--- config.mk ---
export PLATFORM = ihp-sg13g2
export DESIGN_NAME = fun_fpusqr_lanes_flat
export DESIGN_NICKNAME = d
export VERILOG_FILES = /design/src/rtl/fun_fpusqr_lanes_if.sv /design/src/rtl/fun_fpusqr_lanes.sv /design/src/flat_wrapper.sv
export SDC_FILE = /design/constraint.sdc
export NUM_CORES = 2
export LEC_CHECK = 0
export ABC_CLOCK_PERIOD_IN_PS = 3750
export BUFFER_PORTS_ARGS = -buffer_cell sg13g2_buf_2
export CORE_MARGIN = 24
export CORE_UTILIZATION = 30
export CTS_CLUSTER_DIAMETER = 60
export CTS_CLUSTER_SIZE = 7
export DETAILED_ROUTE_END_ITERATION = 6
export GPL_ROUTABILITY_DRIVEN = 1
export SETUP_SLACK_MARGIN = 0.2
export SLEW_MARGIN = 0
export SYNTH_ARGS = -nofsm -noshare
export SYNTH_HDL_FRONTEND = slang
export SYNTH_SLANG_ARGS = --single-unit
export TNS_END_PERCENT = 5
--- constraint.sdc ---
create_clock -name clk -period 3.75 [get_ports clk]
set_clock_uncertainty 0.2 [all_clocks]
set_input_delay 0.375 -clock clk [delete_from_list [all_inputs] [get_ports clk]]
set_output_delay 0.375 -clock clk [all_outputs]
set_load 0.03 [all_outputs]
--- src/rtl/fun_fpusqr_lanes_if.sv ---
`default_nettype none
// +----------------------------------------------------------------------------+
// | fun_fpusqr_lanes_if : issue/result bundle of the multi-lane FP square root |
// | rev 1.0                                                                    |
// +----------------------------------------------------------------------------+
interface fun_fpusqr_lanes_if #(
  parameter int LANES = 2,
  parameter int DW    = 64
);
  logic [LANES-1:0]    u_en;
  logic [12:0]         u_op;
  logic [8:0]          u_regNo;
  logic [9:0]          u_II;
  logic [LANES*DW-1:0] u_A;
  logic                fxFRT_pause;
  logic [LANES-1:0]    outEn;
  logic [9:0]          outII;
  logic [12:0]         outOp;
  logic [8:0]          FUreg;
  logic [LANES*DW-1:0] outData;
  logic [10:0]         outRaise;
  logic [3:0]          fxFRT_alten;

  modport master (
    output u_en, u_op, u_regNo, u_II, u_A,
    input  fxFRT_pause, outEn, outII, outOp, FUreg, outData, outRaise, fxFRT_alten
  );

  modport slave (
    input  u_en, u_op, u_regNo, u_II, u_A,
    output fxFRT_pause, outEn, outII, outOp, FUreg, outData, outRaise, fxFRT_alten
  );
endinterface
`default_nettype wire

--- src/rtl/fun_fpusqr_lanes.sv ---
`default_nettype none
// +----------------------------------------------------------------------------+
// | fun_fpusqr_lanes : lockstep multi-lane IEEE square root, restoring, RNE    |
// | optional macro FPUSQR_TRAP_EN gates outEn on unmasked flags.  rev 1.0      |
// +----------------------------------------------------------------------------+
module fun_fpusqr_lanes #(
  parameter int         LANES  = 2,
  parameter int         EXP_W  = 11,
  parameter int         FRAC_W = 52,
  parameter logic [1:0] INDEX  = 2'd2
) (
  input  logic              clk,
  input  logic              rst,
  input  logic              except,
  input  logic [31:0]       fpcsr,
  fun_fpusqr_lanes_if.slave bus
);
  localparam int DW    = 1 + EXP_W + FRAC_W;
  localparam int BIAS  = (1 << (EXP_W - 1)) - 1;
  localparam int QW    = FRAC_W + 2;
  localparam int RW    = FRAC_W + 4;
  localparam int XW    = 2 * QW;
  localparam int CNT_W = $clog2(FRAC_W + 2) + 1;
  localparam logic [CNT_W-1:0] LAST_ITER = CNT_W'(FRAC_W + 1);
  localparam logic [DW-1:0]    QNAN = {1'b0, {EXP_W{1'b1}}, 1'b1, {(FRAC_W-1){1'b0}}};

  typedef enum logic [2:0] {
    IDLE  = 3'd0,
    NORM  = 3'd1,
    ITER  = 3'd2,
    ROUND = 3'd3,
    DONE  = 3'd4
  } state_t;

  state_t           state, state_nx;
  logic [CNT_W-1:0] cnt;
  logic [LANES-1:0] mask;
  logic [12:0]      op;
  logic [8:0]       regno;
  logic [9:0]       ii;
  logic [LANES-1:0] lane_inv, lane_inx;
  logic             accept, done, flag_inv, flag_inx, trap;

  assign accept = (state == IDLE) && (|bus.u_en) && !except;
  assign done   = (state == DONE) && !except;

  always_ff @(posedge clk or negedge rst) begin
    if (!rst) begin
      state <= IDLE;
      cnt   <= '0;
    end else begin
      state <= state_nx;
      cnt   <= (state == ITER) ? cnt + CNT_W'(1) : '0;
    end
  end

  always_comb begin
    state_nx = state;
    case (state)
      IDLE:    if (accept) state_nx = NORM;
      NORM:    state_nx = except ? IDLE : ITER;
      ITER:    state_nx = except ? IDLE : ((cnt == LAST_ITER) ? ROUND : ITER);
      ROUND:   state_nx = except ? IDLE : DONE;
      DONE:    state_nx = IDLE;
      default: state_nx = IDLE;
    endcase
  end

  always_ff @(posedge clk or negedge rst) begin
    if (!rst) begin
      mask  <= '0;
      op    <= '0;
      regno <= '0;
      ii    <= '0;
    end else if (accept) begin
      mask  <= bus.u_en;
      op    <= bus.u_op;
      regno <= bus.u_regNo;
      ii    <= bus.u_II;
    end
  end

  for (genvar k = 0; k < LANES; k++) begin : g_lane
    logic [DW-1:0]           a, sval, res, n_sval;
    logic                    sgn, odd, n_spec, n_inv;
    logic [EXP_W-1:0]        e, n_rexp, rexp;
    logic [FRAC_W-1:0]       f;
    logic signed [EXP_W+1:0] e_unb, e_adj;
    logic [XW-1:0]           n_x, xs;
    logic [RW-1:0]           rem, rem_sh, trial;
    logic [QW-1:0]           root;
    logic                    spec, sinv, rinv, rinx, ge, guard, sticky, up;

    always_comb begin
      {sgn, e, f} = a;
      // Unbiased exponent made even; an odd one moves a factor of two into the radicand.
      e_unb  = $signed({2'b00, e}) - $signed((EXP_W+2)'(BIAS));
      odd    = e_unb[0];
      e_adj  = e_unb - $signed({{(EXP_W+1){1'b0}}, odd});
      n_rexp = EXP_W'((e_adj >>> 1) + $signed((EXP_W+2)'(BIAS)));
      n_x    = odd ? {1'b1, f, 1'b0, {QW{1'b0}}} : {2'b01, f, {QW{1'b0}}};

      n_spec = 1'b1;
      n_inv  = 1'b0;
      n_sval = '0;
      if (e == '0)
        n_sval = {sgn, {(DW-1){1'b0}}};
      else if (e == '1 && f != '0)
        n_sval = {sgn, {EXP_W{1'b1}}, 1'b1, f[FRAC_W-2:0]};
      else if (sgn) begin
        n_sval = QNAN;
        n_inv  = 1'b1;
      end else if (e == '1)
        n_sval = a;
      else
        n_spec = 1'b0;

      rem_sh = {rem[RW-3:0], xs[XW-1 -: 2]};
      trial  = {root, 2'b01};
      ge     = (rem_sh >= trial);
      guard  = root[0];
      sticky = |rem;
      up     = guard & (sticky | root[1]);
    end

    always_ff @(posedge clk or negedge rst) begin
      if (!rst) begin
        a    <= '0;
        sval <= '0;
        res  <= '0;
        rexp <= '0;
        xs   <= '0;
        rem  <= '0;
        root <= '0;
        spec <= 1'b0;
        sinv <= 1'b0;
        rinv <= 1'b0;
        rinx <= 1'b0;
      end else begin
        if (accept) a <= bus.u_A[k*DW +: DW];
        case (state)
          NORM: begin
            spec <= n_spec;
            sval <= n_sval;
            sinv <= n_inv;
            rexp <= n_rexp;
            xs   <= n_x;
            rem  <= '0;
            root <= '0;
          end
          ITER: begin
            xs <= xs << 2;
            if (ge) begin
              rem  <= rem_sh - trial;
              root <= {root[QW-2:0], 1'b1};
            end else begin
              rem  <= rem_sh;
              root <= {root[QW-2:0], 1'b0};
            end
          end
          ROUND: begin
            if (!mask[k]) begin
              res  <= '0;
              rinv <= 1'b0;
              rinx <= 1'b0;
            end else if (spec) begin
              res  <= sval;
              rinv <= sinv;
              rinx <= 1'b0;
            end else begin
              // A carry out of the fraction lands in the exponent field naturally.
              res  <= {1'b0, rexp, root[QW-2:1]} + DW'(up);
              rinv <= 1'b0;
              rinx <= guard | sticky;
            end
          end
          default: ;
        endcase
      end
    end

    assign lane_inv[k]              = rinv;
    assign lane_inx[k]              = rinx;
    assign bus.outData[k*DW +: DW]  = done ? res : '0;
  end

  assign flag_inv = |lane_inv;
  assign flag_inx = |lane_inx;

`ifdef FPUSQR_TRAP_EN
  logic unused_fpcsr;
  assign unused_fpcsr = ^{fpcsr[31:5], fpcsr[3:1]};
  assign trap         = (flag_inv & ~fpcsr[0]) | (flag_inx & ~fpcsr[4]);
`else
  logic unused_fpcsr;
  assign unused_fpcsr = ^fpcsr;
  assign trap         = 1'b0;
`endif

  assign bus.fxFRT_pause = (state != IDLE);
  assign bus.outEn       = (done && !trap) ? mask : '0;
  assign bus.outII       = ii;
  assign bus.outOp       = op;
  assign bus.FUreg       = regno;
  assign bus.outRaise    = done ? {6'b0, flag_inx, 3'b0, flag_inv} : 11'b0;
  assign bus.fxFRT_alten = done ? (4'b0001 << INDEX) : 4'b0000;
endmodule
`default_nettype wire
--- src/flat_wrapper.sv ---
// flat-port wrapper written by rule: the top's interface ports become plain ports
module fun_fpusqr_lanes_flat 
#(
  parameter int         LANES  = 2,
  parameter int         EXP_W  = 11,
  parameter int         FRAC_W = 52,
  parameter logic [1:0] INDEX  = 2'd2
)
  (clk, rst, except, fpcsr, bus_u_en, bus_u_op, bus_u_regNo, bus_u_II, bus_u_A, bus_fxFRT_pause, bus_outEn, bus_outII, bus_outOp, bus_FUreg, bus_outData, bus_outRaise, bus_fxFRT_alten);
  fun_fpusqr_lanes_if #(.LANES(LANES)) bus_i ();
  input  logic clk;
  input  logic rst;
  input  logic except;
  input  logic [31:0] fpcsr;
  input wire logic [$bits(bus_i.u_en)-1:0] bus_u_en;
  input wire logic [$bits(bus_i.u_op)-1:0] bus_u_op;
  input wire logic [$bits(bus_i.u_regNo)-1:0] bus_u_regNo;
  input wire logic [$bits(bus_i.u_II)-1:0] bus_u_II;
  input wire logic [$bits(bus_i.u_A)-1:0] bus_u_A;
  output wire logic [$bits(bus_i.fxFRT_pause)-1:0] bus_fxFRT_pause;
  output wire logic [$bits(bus_i.outEn)-1:0] bus_outEn;
  output wire logic [$bits(bus_i.outII)-1:0] bus_outII;
  output wire logic [$bits(bus_i.outOp)-1:0] bus_outOp;
  output wire logic [$bits(bus_i.FUreg)-1:0] bus_FUreg;
  output wire logic [$bits(bus_i.outData)-1:0] bus_outData;
  output wire logic [$bits(bus_i.outRaise)-1:0] bus_outRaise;
  output wire logic [$bits(bus_i.fxFRT_alten)-1:0] bus_fxFRT_alten;
  assign bus_i.u_en = bus_u_en;
  assign bus_i.u_op = bus_u_op;
  assign bus_i.u_regNo = bus_u_regNo;
  assign bus_i.u_II = bus_u_II;
  assign bus_i.u_A = bus_u_A;
  assign bus_fxFRT_pause = bus_i.fxFRT_pause;
  assign bus_outEn = bus_i.outEn;
  assign bus_outII = bus_i.outII;
  assign bus_outOp = bus_i.outOp;
  assign bus_FUreg = bus_i.FUreg;
  assign bus_outData = bus_i.outData;
  assign bus_outRaise = bus_i.outRaise;
  assign bus_fxFRT_alten = bus_i.fxFRT_alten;
  fun_fpusqr_lanes #(.LANES(LANES), .EXP_W(EXP_W), .FRAC_W(FRAC_W), .INDEX(INDEX)) u_core (.clk(clk), .rst(rst), .except(except), .fpcsr(fpcsr), .bus(bus_i));
endmodule
==> results.md <==
- Outcome: complete, but fails checks
- Failing checks: fanout limit
- Mapped Cells: 5444
- Pin count of the biggest net entering global routing: 17
- Clk slew on worst S/H paths: 20 ps
- Site row count: 136
- Residual DRC: 0
- Via/cell ratio: 6.36
- Share of layout cells above drive strength 1: 0.0998
- Yosys Warn Count: 1
- Final Setup Violations: 0
- Wire length on Metal2: 96600 um
- Rel. slew slack: 0.767
- Most common flop cell mapped by yosys: dfrbpq_1
- Commonest non-fill, non-tap cell in the layout: dfrbpq_1
- Critical path class: reg -> reg
- DRT iter0 DRCs: 2253
- Synthesized area: approximately 81000 um2
- Initial antenna violation count: 2
- CP required: about 3800 ps
- Metal3 WL: 86500 um
- PortBufs: 330
- Pwr dens: 370 nW/um2
- Synth-to-layout area growth: 15.9%
- Final Max Slew Viols: 0
- CP Capture Type: flop
- Number of routed nets with antenna violations: 0
- Crit-path slowest cell: nand4_1
- Flip-flop and latch count after synthesis: 766
- Max-fanout violation count: 1
- First-pass GRT wire length: 283000 um
- Initial Util: 0.304
- Final TNS setup: 0 ps
- Total track usage: 0.0738
- Commonest non-fill, non-tap cells in the layout: dfrbpq_1 (764), buf_1 (574), o21ai_1 (546)
- Total power: between 30 and 40 mW
- CTS Buf Count: 170
- Clock tree buffer depth: 4
- Die Y: 568 um
- Max Cap Viol: 0
- Clock latency at the later pin of the worst-skew pair: 430 ps
- Worst r2r src: u_core.g_lane[0].root[2]
- CTS tree: built
- Yosys cell types: 38
- Die Wd: 568 um
- Worst-Margin Slew: 583 ps
- Drt pass-1 iters: 5
- Final min period: between 3000 and 4000 ps
- Ant. Diodes: 0
- Final hold violation count: 0
- Clock Root Buffer: buf_16
- Syn Area/Cell: 14.9 um2
- Min Hold Slack: 76.7 ps
- Crit Path Max Fanout: 7
- Register-to-register setup slack: 290 ps
- Peak supply drop: approximately 0.011 V
- GP Congestion: 0.542
- Critical Path AT: 3540 ps
- Leakage power: 11500 nW
- Total number of vias: around 38000
- Fill count: about 17000
- Grt total ovfl: 0
- DR WL Metal4: 6280 um
- Total wire length: 189000 um
- Slowest stage delay, CP: 270 ps
- Nets: 6196
- Clock sink count: 766
- Share of the yosys chip area belonging to registers: 0.462
- Tcrit/Tclk final: 0.923
- N_taps: 0
- RSZ-0062 raised after global routing: true
- Top Ports: about 380
- Max Fclk: 289 MHz
- Crit path from: u_core.g_lane[0].root[2]
- CP cell instances: and4_1, and3_2, and4_1, and3_2, and4_1, nand4_1, nor2_2, and4_1, nand3_1, nor4_2, nand4_1, buf_2, inv_8, nand3_1, nor2_2, nand2_2, nor3_2, a21oi_1, a22oi_1
- CTS H-tree lvls: 5
- WL per Instance: roughly 31 um
- Core box area: 267000 um2
- Post-DP HPWL: 147000 um
- FF-to-FF End: u_core.g_lane[0].res[63]
- Die area: 323000 um2
- Hold Path Class: reg -> reg
- Vias in the first global route: 38661
- Top cell by count, worst path: and4_1
- Worst setup SP type: flop
- Worst setup path end: u_core.g_lane[0].res[63]
- Worst R2R Path Depth: 19
[timing repair]
| action | CTS | global route |
|---|---|---|
| setup endpoints to repair | 0 | 120 |
| endpoints found under the hold margin | 166 | 0 |
| setup buffers | 0 | 12 |
| hold buffers | 164 | 0 |
| gates resized for setup | 0 | 11 |
[cell type report]
type,instances,area [um2],share of cell area
Sequential cell,766,37500,0.399
Multi-Input combinational cell,3556,35700,0.379
Timing Repair Buffer,1096,10100,0.108
Clock buffer,184,8260,0.0878
Inverter,397,2180,0.0231
Clock inverter,30,207,0.00220
Tie cell,12,87.1,0.000926
[synth_stat cells, types with 77 or more instances]
cell type | instances | area share
a22oi_1 | 182 | 0.024
nand2_1 | 427 | 0.038
xor2_1 | 114 | 0.020
a21oi_1 | 404 | 0.045
nor2_1 | 443 | 0.040
inv_1 | 395 | 0.026
buf_1 | 607 | 0.054
xnor2_1 | 266 | 0.048
nand2b_1 | 102 | 0.011
buf_2 | 77 | 0.0086
and2_1 | 161 | 0.018
nor2b_1 | 210 | 0.023
o21ai_1 | 546 | 0.061
dfrbpq_1 | 766 | 0.46
mux2_1 | 165 | 0.037
nand3_1 | 168 | 0.019
nor4_1 | 86 | 0.012
[logic make-up after synthesis]
logic type                count (synthesis)  share of synthesized area
DFF                                     766                      0.462
and+or+nand+nor                        1820                      0.193
xor gates and xnor gates                380                     0.0680
AOI/OAI and AO/OA                      1191                      0.140
buffers and inverters                  1121                     0.0989
muxes                                   165                     0.0369
other                                     1                  0.0000894
[flip-flops by register name, indices dropped and copies added, names as in the netlist]
register / cells
u_core.g_lane.a: 128
u_core.g_lane.res: 128
u_core.g_lane.rem: 112
u_core.g_lane.root: 108
u_core.g_lane.sval: 108
u_core.g_lane.xs: 108
u_core.g_lane.rexp: 22
u_core.bus.outOp: 13
u_core.bus.outII: 10
u_core.bus.FUreg: 9
u_core.cnt: 7
u_core.state: 3
u_core.g_lane.rinv: 2
u_core.g_lane.rinx: 2
u_core.g_lane.sinv: 2
u_core.g_lane.spec: 2
u_core.mask: 2
[metrics by stage]
step	std cells	area (um2)	utilization	setup slack, ps
2_1_floorplan	5455	81200	-	656
3_3_place_gp	5651	82700	0.310	242
3_5_place_dp	5651	82700	0.310	229
4_1_cts	6029	93900	0.351	226
5_1_grt	6041	94000	0.352	1.06
6_report	6041	94000	0.352	288
[report_power, final]
group | internal (mW) | switching (mW) | total, mW
clock | 7.09 | 3.04 | 10.1
sequential | 13.6 | 1.42 | 15.0
combinational | 4.31 | 5.38 | 9.69
total | 25.0 | 9.83 | 34.8
[routing by layer]
metal,track usage,share of wire
Metal2,0.176,0.51
Metal3,0.123,0.46
Metal4,0.00138,0.033
Metal5,0,0.00032
[critical path, delay by kind of cell, from the launching register on]
family	cells	cell delay, ps
AOI/OAI and AO/OA	2	140
buffers and inverters	2	210
DFF	1	240
and+or+nand+nor	15	2550
[how the worst min path moves through the flow]
stage                               from                   endpoint  slack [ps]  cells past startpoint
6_report         u_core.g_lane[1].xs[54]    u_core.g_lane[1].xs[56]          80                      2
2_1_floorplan    u_core.g_lane[0].res[1]    u_core.g_lane[0].res[1]          60                      2
4_1_cts        u_core.g_lane[0].root[20]  u_core.g_lane[0].root[21]          60                      2
3_5_place_dp     u_core.g_lane[1].xs[58]    u_core.g_lane[1].xs[60]          70                      2
5_1_grt        u_core.g_lane[0].root[20]  u_core.g_lane[0].root[21]          70                      2
3_3_place_gp     u_core.g_lane[1].xs[58]    u_core.g_lane[1].xs[60]          70                      2
No activity file was read; power rests on OpenSTA's default activity.
